**src/rtl/config_chain_loader_if.sv**
```systemverilog
// Word-delivery handshake between the configuration host and the chain loader.
//   cfg_data   host -> loader   configuration word, bit 0 is shifted first
//   cfg_valid  host -> loader   cfg_data is valid
//   cfg_ready  loader -> host   loader takes the word at this prog_clk edge
// master: the host side. slave: the loader side.
interface config_chain_loader_if #(
    parameter int WORD_W = 8
) ();
    logic [WORD_W-1:0] cfg_data;
    logic              cfg_valid;
    logic              cfg_ready;

    modport master (output cfg_data, output cfg_valid, input cfg_ready);
    modport slave  (input cfg_data, input cfg_valid, output cfg_ready);
endinterface

```
**src/rtl/config_chain_loader.sv**
```systemverilog
// Programming-side driver for the configuration flip-flop chain.
// It takes WORD_W-bit words from the host and shifts them LSB-first into the
// chain through ccff_head. shift_en is high for every chain shift. An
// optional second pass sends the same bitstream again and compares ccff_tail
// with ccff_head.
// Ports:
//   prog_clk   programming clock, all state changes on its rising edge
//   pReset_n   asynchronous active-low reset
//   start      single-cycle pulse that begins a load (honoured in IDLE/DONE)
//   verify     sampled with start: 1 = load pass followed by verify pass
//   cfg        word handshake (slave side): cfg_data, cfg_valid, cfg_ready
//   ccff_head  serial bit into the chain
//   shift_en   the chain advances at this edge
//   ccff_tail  serial bit out of the last chain flip-flop
//   busy       operation in progress (WAIT_WORD or SHIFT)
//   done       operation finished, held until the next start
//   error      sticky verify mismatch, cleared by start
//   bit_cnt    bits shifted in the current pass
module config_chain_loader #(
    parameter int WORD_W    = 8,
    parameter int CHAIN_LEN = 64,
    parameter int CNT_W     = $clog2(CHAIN_LEN + 1)
) (
    input  logic                 prog_clk,
    input  logic                 pReset_n,
    input  logic                 start,
    input  logic                 verify,
    config_chain_loader_if.slave cfg,
    output logic                 ccff_head,
    output logic                 shift_en,
    input  logic                 ccff_tail,
    output logic                 busy,
    output logic                 done,
    output logic                 error,
    output logic [CNT_W-1:0]     bit_cnt
);
    localparam int WB_W = $clog2(WORD_W + 1);
    localparam logic [CNT_W-1:0] LAST_BIT = CNT_W'(CHAIN_LEN);
    localparam logic [WB_W-1:0]  WORD_END = WB_W'(WORD_W);

    typedef enum logic [1:0] {IDLE, WAIT_WORD, SHIFT, DONE} state_t;

    state_t            state;
    logic [WORD_W-1:0] shreg;
    logic [WB_W-1:0]   word_bits;
    logic              verify_q;
    logic              pass;
    logic              cfg_ready_q;

    logic              accept;
    logic [CNT_W-1:0]  bit_cnt_nx;
    logic [WB_W-1:0]   word_bits_nx;
    logic              chain_full;
    logic              word_end;

    assign cfg.cfg_ready = cfg_ready_q;
    assign accept        = (state == WAIT_WORD) && cfg_ready_q && cfg.cfg_valid;

    // Counts after the shift that happens at the current edge. A word ends
    // after WORD_W bits, or earlier when the chain fills. In that case the
    // unsent MSBs of the final partial word are dropped.
    assign bit_cnt_nx   = bit_cnt + 1'b1;
    assign word_bits_nx = word_bits + 1'b1;
    assign chain_full   = (bit_cnt_nx == LAST_BIT);
    assign word_end     = (word_bits_nx == WORD_END) || chain_full;

    // Bit 0 goes to ccff_head when the word is accepted. shreg keeps the
    // bits still to be sent, so ccff_head can stay a registered output.
    always_ff @(posedge prog_clk) begin
        if (accept) begin
            shreg <= cfg.cfg_data >> 1;
        end else if (state == SHIFT) begin
            shreg <= shreg >> 1;
        end
    end

    always_ff @(posedge prog_clk or negedge pReset_n) begin
        if (!pReset_n) begin
            state       <= IDLE;
            cfg_ready_q <= 1'b0;
            ccff_head   <= 1'b0;
            shift_en    <= 1'b0;
            busy        <= 1'b0;
            done        <= 1'b0;
            error       <= 1'b0;
            bit_cnt     <= '0;
            word_bits   <= '0;
            verify_q    <= 1'b0;
            pass        <= 1'b0;
        end else begin
            case (state)
                IDLE, DONE: begin
                    if (start) begin
                        state       <= WAIT_WORD;
                        cfg_ready_q <= 1'b1;
                        busy        <= 1'b1;
                        done        <= 1'b0;
                        error       <= 1'b0;
                        bit_cnt     <= '0;
                        verify_q    <= verify;
                        pass        <= 1'b0;
                    end
                end
                WAIT_WORD: begin
                    if (accept) begin
                        state       <= SHIFT;
                        cfg_ready_q <= 1'b0;
                        shift_en    <= 1'b1;
                        ccff_head   <= cfg.cfg_data[0];
                        word_bits   <= '0;
                    end
                end
                SHIFT: begin
                    bit_cnt   <= bit_cnt_nx;
                    word_bits <= word_bits_nx;
                    // In the verify pass the chain should return the bit it
                    // got CHAIN_LEN shifts earlier, which is the bit now on
                    // ccff_head.
                    if (pass && (ccff_tail != ccff_head)) begin
                        error <= 1'b1;
                    end
                    if (!word_end) begin
                        ccff_head <= shreg[0];
                    end else begin
                        shift_en  <= 1'b0;
                        ccff_head <= 1'b0;
                        if (!chain_full) begin
                            state       <= WAIT_WORD;
                            cfg_ready_q <= 1'b1;
                        end else if (verify_q && !pass) begin
                            pass        <= 1'b1;
                            bit_cnt     <= '0;
                            state       <= WAIT_WORD;
                            cfg_ready_q <= 1'b1;
                        end else begin
                            state <= DONE;
                            busy  <= 1'b0;
                            done  <= 1'b1;
                        end
                    end
                end
                default: state <= IDLE;
            endcase
        end
    end
endmodule

```
**src/flat_wrapper.sv**
```systemverilog
// flat-port wrapper written by rule: the top's interface ports become plain ports
module config_chain_loader_flat 
#(
    parameter int WORD_W    = 8,
    parameter int CHAIN_LEN = 64,
    parameter int CNT_W     = $clog2(CHAIN_LEN + 1)
)
  (prog_clk, pReset_n, start, verify, ccff_head, shift_en, ccff_tail, busy, done, error, bit_cnt, cfg_cfg_data, cfg_cfg_valid, cfg_cfg_ready);
  config_chain_loader_if #(.WORD_W(WORD_W)) cfg_i ();
  input  logic prog_clk;
  input  logic pReset_n;
  input  logic start;
  input  logic verify;
  output logic ccff_head;
  output logic shift_en;
  input  logic ccff_tail;
  output logic busy;
  output logic done;
  output logic error;
  output logic [CNT_W-1:0] bit_cnt;
  input wire logic [$bits(cfg_i.cfg_data)-1:0] cfg_cfg_data;
  input wire logic [$bits(cfg_i.cfg_valid)-1:0] cfg_cfg_valid;
  output wire logic [$bits(cfg_i.cfg_ready)-1:0] cfg_cfg_ready;
  assign cfg_i.cfg_data = cfg_cfg_data;
  assign cfg_i.cfg_valid = cfg_cfg_valid;
  assign cfg_cfg_ready = cfg_i.cfg_ready;
  config_chain_loader #(.WORD_W(WORD_W), .CHAIN_LEN(CHAIN_LEN), .CNT_W(CNT_W)) u_core (.prog_clk(prog_clk), .pReset_n(pReset_n), .start(start), .verify(verify), .cfg(cfg_i), .ccff_head(ccff_head), .shift_en(shift_en), .ccff_tail(ccff_tail), .busy(busy), .done(done), .error(error), .bit_cnt(bit_cnt));
endmodule
```
**config.mk**
```make
export PLATFORM = asap7
export DESIGN_NAME = config_chain_loader_flat
export DESIGN_NICKNAME = d
export VERILOG_FILES = /design/src/rtl/config_chain_loader_if.sv /design/src/rtl/config_chain_loader.sv /design/src/flat_wrapper.sv
export SDC_FILE = /design/constraint.sdc
export NUM_CORES = 1
export LEC_CHECK = 0
export BUFFER_PORTS_ARGS = -buffer_cell BUFx4_ASAP7_75t_R
export CORE_MARGIN = 0.75
export CORE_UTILIZATION = 45
export CORNER = TC
export CTS_BUF_LIST = BUFx16f_ASAP7_75t_R
export DETAILED_ROUTE_END_ITERATION = 12
export PLACE_DENSITY = 0.68
export RECOVER_POWER = 25
export SYNTH_ARGS = -nofsm -noshare
export SYNTH_HDL_FRONTEND = slang
export SYNTH_SLANG_ARGS = --single-unit
```
**constraint.sdc**
```tcl
# times in ps, capacitances in fF
create_clock -name prog_clk -period 770 [get_ports prog_clk]
set_clock_uncertainty 15 [all_clocks]
set_input_delay 0 -clock prog_clk [delete_from_list [all_inputs] [get_ports prog_clk]]
set_output_delay 0 -clock prog_clk [all_outputs]
set_load 10 [all_outputs]
```
==> results of run 1 <==
==> report_power, final <==
part	internal (uW)	total (uW)	switching [uW]
sequential	59.3	70.1	10.8
combinational	40.5	100	59.5
clock	27.4	42.5	15.1
==> synth_stat cells <==
cell type,instances
INVx1,30
DFFASRHQNx1,21
AO21x1,15
AND3x1,14
OAI21x1,9
DFFHQNx1,7
AO221x1,6
AOI21x1,5
OR3x1,5
BUFx2,4
NAND2x1,4
OA21x2,4
OR4x1,4
OR2x2,3
AND2x2,2
AND4x1,2
AO32x1,2
AOI211x1,2
AND3x2,1
BUFx6f,1
NOR2x1,1
OA22x2,1
OR4x2,1
TIEHIx1,1
XNOR2x2,1
==> how the worst min path moves through the flow <==
stage	from	endpoint	slack, ps	cells after the start
global placement	pReset_n	u_core.bit_cnt[5]$_DFFE_PN0P_	-4	1
detailed placement	pReset_n	u_core.bit_cnt[5]$_DFFE_PN0P_	-3	1
floorplan	pReset_n	u_core.bit_cnt[0]$_DFFE_PN0P_	-36	0
finish	start	u_core.state[0]$_DFFE_PN0P_	3	3
CTS	start	u_core.done$_DFFE_PN0P_	4	3
global route	ccff_tail	u_core.error$_DFFE_PN0P_	7	3
==> metrics by stage <==
| step | setup slack (ps) | hold WS [ps] | cell area [um^2] | total power, uW | utilization, % |
|---|---|---|---|---|---|
| after floorplan | 487 | -36.2 | 21.2 | 154 | - |
| after global placement | 468 | -4.12 | 24.8 | 168 | 57.1 |
| after detailed placement | 460 | -3.30 | 24.8 | 169 | 57.1 |
| after CTS | 458 | 4.39 | 27.1 | 213 | 62.5 |
| after global routing | 443 | 7.50 | 27.1 | 220 | 62.5 |
| final | 458 | 2.72 | 27.1 | 213 | 62.5 |
==> area by class of cell <==
class / count / area, um^2 / share of cell area [%]
tie cells: 21 / 0.919 / 3.39
well taps: 48 / 1.40 / 5.16
inverters: 30 / 1.31 / 4.84
clock buffers: 3 / 0.962 / 3.55
repair buffers: 44 / 3.97 / 14.6
multi-input cells: 82 / 8.49 / 31.3
clock inverters: 1 / 0.0583 / 0.215
flip-flops and latches: 28 / 10.0 / 36.9
==> repair_timing <==
item,CTS,global route
endpoints found under the hold margin,29,0
gates resized for setup,0,0
setup endpoints to repair,0,0
hold buffers,18,0
==> cell families (layout without fill, tap and decap cells) <==
group / count (synthesis) / after routing
DFF: 28 / 28
buffers and inverters: 35 / 78
AOI/OAI and AO/OA: 44 / 44
other: 1 / 21
and+or+nand+nor: 37 / 37
xor gates and xnor gates: 1 / 1
==> tightest hold or removal path, cell delays in order <==
cell	delay [ps]
BUFx4	24
OAI21x1	32
OAI21x1	13
==> sequential cells by signal (all words and copies together), names as in the netlist, 2 cells and up <==
signal,cells
u_core.bit_cnt,7
u_core.shreg,7
u_core.state,2
u_core.word_bits,4
==> per-layer routing <==
metal  part of all wire [%]  wire, um  global-route usage [%]
M6                        0         0                       0
M5                      4.3        16                    2.66
M4                      7.5        28                    1.78
M2                       39       143                    16.1
M7                        0         0                       0
M3                       49       181                    14.8
==> qor.csv, run 1 <==
metric,value,unit
outcome,completed,
Core Area,43.4,um^2
Worst Path Max Fanout,16,
"Req. time, crit path",788,ps
sequential share of the synthesized area,49.3,%
Worst-Margin Slew,125,ps
RSZ-0062 raised after global routing,no,
GR Util All Layers,7.26,%
I/O pin count,27,
reg2reg path depth,5,
setup TNS,0,ps
CP max stage delay,74,ps
DR DRC count,0,
post-synthesis xor/xnor area fraction,0.791,%
Peak Freq,3200,MHz
Final Hold Viols,0,
CTS tree,done,
grt ovf,0,
clock slew at reported path FFs,15,ps
cell area after synthesis,20.3,um^2
setup violators final,0,
post-synthesis compound-gate area fraction,24.4,%
share of cells above drive strength 1,29.2,%
WL final,371,um
worst-path cell chain,INVx1 > NAND2x1 > AND3x1 > INVx1 > AO32x1,
CTS HTree Levels,1,
width of the die,8.21,um
Post-DP HPWL,268,um
"Clk Latency, worst-skew pair",39,ps
average wire per standard cell,1.44,um
Rel. slew slack,61.0,%
nature of the critical path endpoint,flip-flop,
Unique masters post-synth,25,
Final min period,312,ps
r2r endpoint,u_core.error$_DFFE_PN0P_,
Worst VDD drop,2.19,mV
leading post-synthesis cells by cell area,"DFFASRHQNx1 39%, DFFHQNx1 10%, AO21x1 6.5%, INVx1 6.5%, AND3x1 6.0%",
CP Depth,5,
gpl congestion,0.521,
TritonCTS Buffers,3,
Setup crit end,u_core.error$_DFFE_PN0P_,
clk buf depth,2,
CTS sink count,28,
area growth from synthesis to layout,33.6,%
Die Ht,8.21,um
Core Rows,24,
Simple-Gate Fraction of Synth Area,16.6,%
Placed Cells incl. Taps,235,
number of fill cells in the layout,226,
Iter 0 DRT Violations,37,
max-slew violation count,0,
global-route wire length before repair,637,um
setup bufs post-CTS,0,
Adder-Cell Fraction of Synth Area,0,%
CP arrival,330,ps
via count,1554,
IO buf count,26,
CTS root buf,BUFx16f,
proportion of netlist area held by the largest area contributor,39.3,%
kind of critical path,reg -> reg,
routed vias/inst,6.05,
Leak,0.0200,uW
vias in the first global route,1533,
main combinational cell family by area after synthesis,compound AO/OA/AOI/OAI gates,
Total Die Area,67.5,um^2
Syn Inst Count,146,
Hold Path Class,in -> reg,
Synth area leader,DFFASRHQNx1,
Layout Cells excl Fill,257,
most frequent standard cell in the layout excluding fill and tap cells,INVx1,
slowest CP cell,DFFASRHQNx1,
CP top delay family,simple AND/OR/NAND/NOR gates,
final-stage net count,224,
P per Cell Area,7840,nW/um^2
Yosys reg bits,28,
Worst Path Buf+Inv,2,
drt pass-1 iters,2,
mean post-synth cell area,0.139,um^2
antenna cells,0,
"commonest non-fill, non-tap cells in the layout","30 x INVx1, 26 x BUFx4, 21 x DFFASRHQNx1, 21 x TIEHIx1, 18 x BUFx2",
Routed Antenna Nets,0,
Final Cycle Share,40.6,%
cell with the most instances on the worst path,INVx1,
crit path launch type,flip-flop,
worst r2r src,u_core.state[1]$_DFFE_PN0P_,
max_cap viols,0,
largest net degree at the start of global routing,22,
yosys synthesis warning count,1,
Starting Density,46.7,%
register-to-register setup slack,458,ps
Critical Path Source,u_core.state[1]$_DFFE_PN0P_,
Power figures use the tool's default switching activity.
==> run 2: changes to the inputs <==
--- a/config.mk
+++ b/config.mk
@@ -11,7 +11,7 @@
 export CORNER = TC
 export CTS_BUF_LIST = BUFx16f_ASAP7_75t_R
 export DETAILED_ROUTE_END_ITERATION = 12
-export PLACE_DENSITY = 0.68
+export PLACE_DENSITY = 0.7
 export RECOVER_POWER = 25
 export SYNTH_ARGS = -nofsm -noshare
 export SYNTH_HDL_FRONTEND = slang
==> constraint.sdc (replaced) <==
# times in ps, capacitances in fF
create_clock -name prog_clk -period 268 [get_ports prog_clk]
set_clock_uncertainty 15 [all_clocks]
set_input_delay 0 -clock prog_clk [delete_from_list [all_inputs] [get_ports prog_clk]]
set_output_delay 0 -clock prog_clk [all_outputs]
set_load 10 [all_outputs]
==> qor.csv, run 2 (same netlist as run 1, synthesis figures left out) <==
metric,value,unit
Hold Path Class,in -> reg,
DR WL M4,30,um
slowest CP cell,DFFASRHQNx1,
drt pass-1 iters,2,
vias in the first global route,1544,
clk buf depth,2,
P per Cell Area,22600,nW/um^2
Core Rows,24,
antenna cells,0,
final-stage net count,238,
M2 WL,152,um
max_cap viols,0,
Worst-Margin Slew,92.3,ps
GR Util All Layers,8.10,%
Worst VDD drop,5.38,mV
Top Registers,"u_core.bit_cnt: 7 flops, u_core.shreg: 7 flops, u_core.word_bits: 4 flops",
via count,1594,
Iter 0 DRT Violations,29,
largest net degree at the start of global routing,22,
CTS HTree Levels,1,
CTS sink count,28,
CP arrival,273,ps
"Clk Latency, worst-skew pair",38,ps
global-route wire length before repair,680,um
Peak Freq,3750,MHz
Total Die Area,67.5,um^2
width of the die,8.21,um
Final min period,266,ps
Rel. slew slack,71.2,%
CTS root buf,BUFx16f,
outcome,completed,
average wire per standard cell,1.50,um
crit path launch type,flip-flop,
RSZ-0062 raised after global routing,yes,
area growth from synthesis to layout,39.6,%
Final Power,639,uW
number of fill cells in the layout,217,
Layout Cells excl Fill,271,
worst-path cell chain,OR4x1 > OR4x2 > AND3x2 > AOI211x1 > OA21x2,
Leak,0.0222,uW
Core Area,43.4,um^2
DR DRC count,0,
kind of critical path,reg -> reg,
TritonCTS Buffers,3,
gpl congestion,0.498,
share of cells above drive strength 1,33.2,%
setup violators final,0,
Die Ht,8.21,um
Final Cycle Share,99.4,%
Starting Density,46.7,%
CP top delay family,simple AND/OR/NAND/NOR gates,
I/O pin count,27,
most frequent standard cell in the layout excluding fill and tap cells,INVx1,
CP max stage delay,71,ps
CTS tree,done,
grt ovf,0,
"commonest non-fill, non-tap cells in the layout","31 x INVx1, 26 x BUFx4, 21 x DFFASRHQNx1, 21 x TIEHIx1, 18 x BUFx2",
Worst Path Buf+Inv,0,
clock slew at reported path FFs,13,ps
Worst Path Max Fanout,6,
WHS Path Cells,3,
Routed Antenna Nets,0,
Final Hold Viols,0,
IO buf count,26,
WL final,406,um
max-slew violation count,0,
routed vias/inst,5.88,
Placed Cells incl. Taps,249,
routed wl M3,205,um
"Req. time, crit path",274,ps
nature of the critical path endpoint,flip-flop,
CP Depth,5,
reg2reg path depth,5,
Post-DP HPWL,301,um
## run 2: changes by cell type in the layout (fill, tap and decap cells not counted)
cell / delta
BUFx3: +14
INVx1: +1
INVx2: -1
## run 2: cell type report
class                           instances  area [um^2]  share of cell area, %
Sequential cell                        28         10.0                   35.3
Multi-Input combinational cell         82         8.49                   30.0
Timing Repair Buffer                   58         5.19                   18.3
Tap cell                               48         1.40                   4.94
Inverter                               30         1.31                   4.63
Clock buffer                            3        0.962                   3.40
Tie cell                               21        0.919                   3.24
Clock inverter                          1       0.0437                  0.154
## run 2: metal layers
layer	vias to the layer above	part of all wire, %	track usage, %
M1	631	-	-
M2	863	37	17.5
M3	77	50	16.5
M4	23	7.4	2.28
M5	0	4.4	3.30
M6	0	0	0
M7	-	0	0
## run 2: final timing paths
| path | start | end | slack [ps] |
|---|---|---|---|
| setup reg to reg | u_core.bit_cnt[1]$_DFFE_PN0P_ | u_core.cfg.cfg_ready$_DFFE_PN0P_ | 2 |
| max in group asynchronous | pReset_n | u_core.pass$_DFFE_PN0P_ | 204 |
| hold / removal | ccff_tail | u_core.error$_DFFE_PN0P_ | 6 |
| hold reg to reg | u_core.done$_DFFE_PN0P_ | u_core.done$_DFFE_PN0P_ | 45 |
| min in group asynchronous | pReset_n | u_core.bit_cnt[4]$_DFFE_PN0P_ | 13 |
| setup / recovery | u_core.bit_cnt[1]$_DFFE_PN0P_ | u_core.cfg.cfg_ready$_DFFE_PN0P_ | 2 |
## run 2: power breakdown
group	internal, uW	leakage [uW]	total, uW	switching (uW)
logic	136	0.0157	324	187
registers	170	0.00492	193	22.7
clock network	78.4	0.00156	122	43.5
total	385	0.0222	639	254
## run 2: repair_timing
action,CTS,global route
resized for setup,0,0
hold buffers,18,0
endpoints found under the hold margin,29,0
endpoints found under the setup margin,0,4
setup buffers,0,0
## run 2: stage by stage
stage | hold slack (ps) | instance area [um^2] | worst slack (ps) | utilization, % | TNS (ps)
global route | 7.33 | 28.3 | -6.78 | 65.3 | -14.4
global placement | -4.14 | 26.0 | 5.09 | 59.9 | 0
floorplan | -36.2 | 21.2 | -11.3 | - | -17.3
CTS | 6.45 | 28.3 | 2.23 | 65.3 | 0
finish | 5.98 | 28.3 | 1.58 | 65.3 | 0
detailed placement | -3.71 | 26.0 | 2.53 | 59.9 | 0
## run 2: worst register-to-register path, stage delays in order (launching register included)
cell and delay, ps:
DFFASRHQNx1 71, OR4x1 44, OR4x2 49, AND3x2 31, AOI211x1 17, OA21x2 23
==> run 3: changes to the inputs <==
--- a/config.mk
+++ b/config.mk
@@ -7,11 +7,11 @@
 export LEC_CHECK = 0
 export BUFFER_PORTS_ARGS = -buffer_cell BUFx4_ASAP7_75t_R
 export CORE_MARGIN = 0.75
-export CORE_UTILIZATION = 45
+export CORE_UTILIZATION = 50
 export CORNER = TC
 export CTS_BUF_LIST = BUFx16f_ASAP7_75t_R
 export DETAILED_ROUTE_END_ITERATION = 12
-export PLACE_DENSITY = 0.7
+export PLACE_DENSITY = 0.76
 export RECOVER_POWER = 25
 export SYNTH_ARGS = -nofsm -noshare
 export SYNTH_HDL_FRONTEND = slang
==> qor.csv, run 3 (same netlist as run 1, synthesis figures left out) <==
metric,value,unit
max-slew violation count,0,
TritonCTS Buffers,3,
clock slew at reported path FFs,12,ps
max_cap viols,0,
Critical Path Source,u_core.bit_cnt[2]$_DFFE_PN0P_,
r2r endpoint,u_core.cfg.cfg_ready$_DFFE_PN0P_,
Setup crit end,u_core.cfg.cfg_ready$_DFFE_PN0P_,
post-route cell area,28.1,um^2
global-route wire length before repair,678,um
setup violators final,1,
largest net degree at the start of global routing,22,
area occupied by registers,10.0,um^2
Peak Freq,3710,MHz
final-stage net count,236,
CTS tree,done,
"Req. time, crit path",272,ps
Placed Area,25.8,um^2
Leak,0.0220,uW
Top Registers,"u_core.bit_cnt: 7 flops, u_core.shreg: 7 flops, u_core.word_bits: 4 flops",
Final Cycle Share,100,%
worst-path cell chain,OR4x1 > OR4x2 > AND3x2 > AOI211x1 > OA21x2,
routed vias/inst,6.07,
DR DRC count,0,
width of the die,7.87,um
"Clk Latency, worst-skew pair",37,ps
worst r2r src,u_core.bit_cnt[2]$_DFFE_PN0P_,
slowest CP cell,DFFASRHQNx1,
crit path launch type,flip-flop,
IO buf count,26,
area used by multi-input combinational logic,8.49,um^2
CTS HTree Levels,1,
CP Depth,5,
GR Util All Layers,8.90,%
CTS sink count,28,
Core Area,39.2,um^2
vias in the first global route,1584,
via count,1622,
reg2reg path depth,5,
Final WS setup,-1.30,ps
I/O pin count,27,
grt ovf,0,
Worst Path Max Fanout,6,
register-to-register setup slack,-1,ps
area growth from synthesis to layout,38.5,%
CP top delay family,simple AND/OR/NAND/NOR gates,
CTS root buf,BUFx16f,
outcome,"finished, violations left",
Total Die Area,61.9,um^2
RSZ-0062 raised after global routing,yes,
nature of the critical path endpoint,flip-flop,
Rel. slew slack,71.1,%
Routed Antenna Nets,0,
WL final,405,um
failing checks,negative setup slack,
Worst VDD drop,7.92,mV
Iter 0 DRT Violations,64,
Final Power,634,uW
drt pass-1 iters,2,
Final min period,269,ps
"commonest non-fill, non-tap cells in the layout","31 x INVx1, 26 x BUFx4, 21 x DFFASRHQNx1, 21 x TIEHIx1, 17 x BUFx2",
Starting Density,51.7,%
most frequent standard cell in the layout excluding fill and tap cells,INVx1,
CP arrival,274,ps
Core Rows,23,
share of cells above drive strength 1,32.6,%
Die Ht,7.87,um
average wire per standard cell,1.52,um
Worst-Margin Slew,92.5,ps
clk buf depth,2,
Post-DP HPWL,293,um
P per Cell Area,22600,nW/um^2
antenna cells,0,
Worst Path Buf+Inv,0,
kind of critical path,reg -> reg,
Hold Path Class,in -> reg,
number of fill cells in the layout,194,
CP max stage delay,68,ps
gpl congestion,0.498,
Final Hold Viols,0,
-- run 3: metrics by stage --
step	hold slack, ps	std cells	utilization [%]	setup TNS [ps]	worst slack (ps)
6_report	0.559	267	71.6	-1.30	-1.30
5_1_grt	0.570	267	71.6	-10.5	-7.42
4_1_cts	0.543	267	71.6	-0.0882	-0.0882
3_5_place_dp	-3.88	245	65.7	-29.1	-10.8
3_3_place_gp	-3.95	245	65.7	-10.3	-5.54
2_1_floorplan	-36.2	166	-	-17.3	-11.3
-- run 3: layout make-up --
cell class                 instances  share of cell area (%)
multi-input combinational         82                    30.2
inverter                          30                    4.67
timing repair buffer              56                    17.9
clock buffer                       3                    3.43
clock inverter                     1                   0.156
tap                               46                    4.77
sequential                        28                    35.6
tie                               21                    3.27
-- run 3: worst min-delay path by stage --
stage | start | endpoint | slack (ps) | cells after the start
after floorplan | pReset_n | u_core.bit_cnt[0]$_DFFE_PN0P_ | -36 | 0
after global placement | pReset_n | u_core.busy$_DFFE_PN0P_ | -4 | 1
after detailed placement | pReset_n | u_core.busy$_DFFE_PN0P_ | -4 | 1
after CTS | cfg_cfg_data[1] | u_core.shreg[0]$_DFFE_PP_ | 0.5 | 3
after global routing | cfg_cfg_data[1] | u_core.shreg[0]$_DFFE_PP_ | 0.6 | 3
final | cfg_cfg_data[1] | u_core.shreg[0]$_DFFE_PP_ | 0.6 | 3
-- run 3: where the power goes --
group | total [uW] | switching [uW] | internal (uW)
sequential | 194 | 23.6 | 170
clock | 121 | 42.9 | 78.5
combinational | 318 | 185 | 133
-- run 3: timing repair --
action | in CTS | in global routing
hold endpoints to repair | 29 | 0
hold buffers | 17 | 0
setup endpoints to repair | 4 | 2
gates resized for setup | 0 | 0
pin swaps | 1 | 0
setup buffers | 1 | 0
-- run 3: layer usage --
layer | wire, um | vias up | share of wire (%) | GRT usage [%]
M1 | - | 627 | - | -
M2 | 138 | 865 | 34 | 19.3
M3 | 206 | 107 | 51 | 18.5
M4 | 37 | 23 | 9.1 | 1.89
M5 | 23 | 0 | 5.7 | 3.84
M6 | 0 | 0 | 0 | 0
M7 | 0 | - | 0 | 0
-- run 3: worst min-delay path, cell delays in order --
cell and delay, ps:
BUFx2 15, BUFx4 24, AO221x1 25
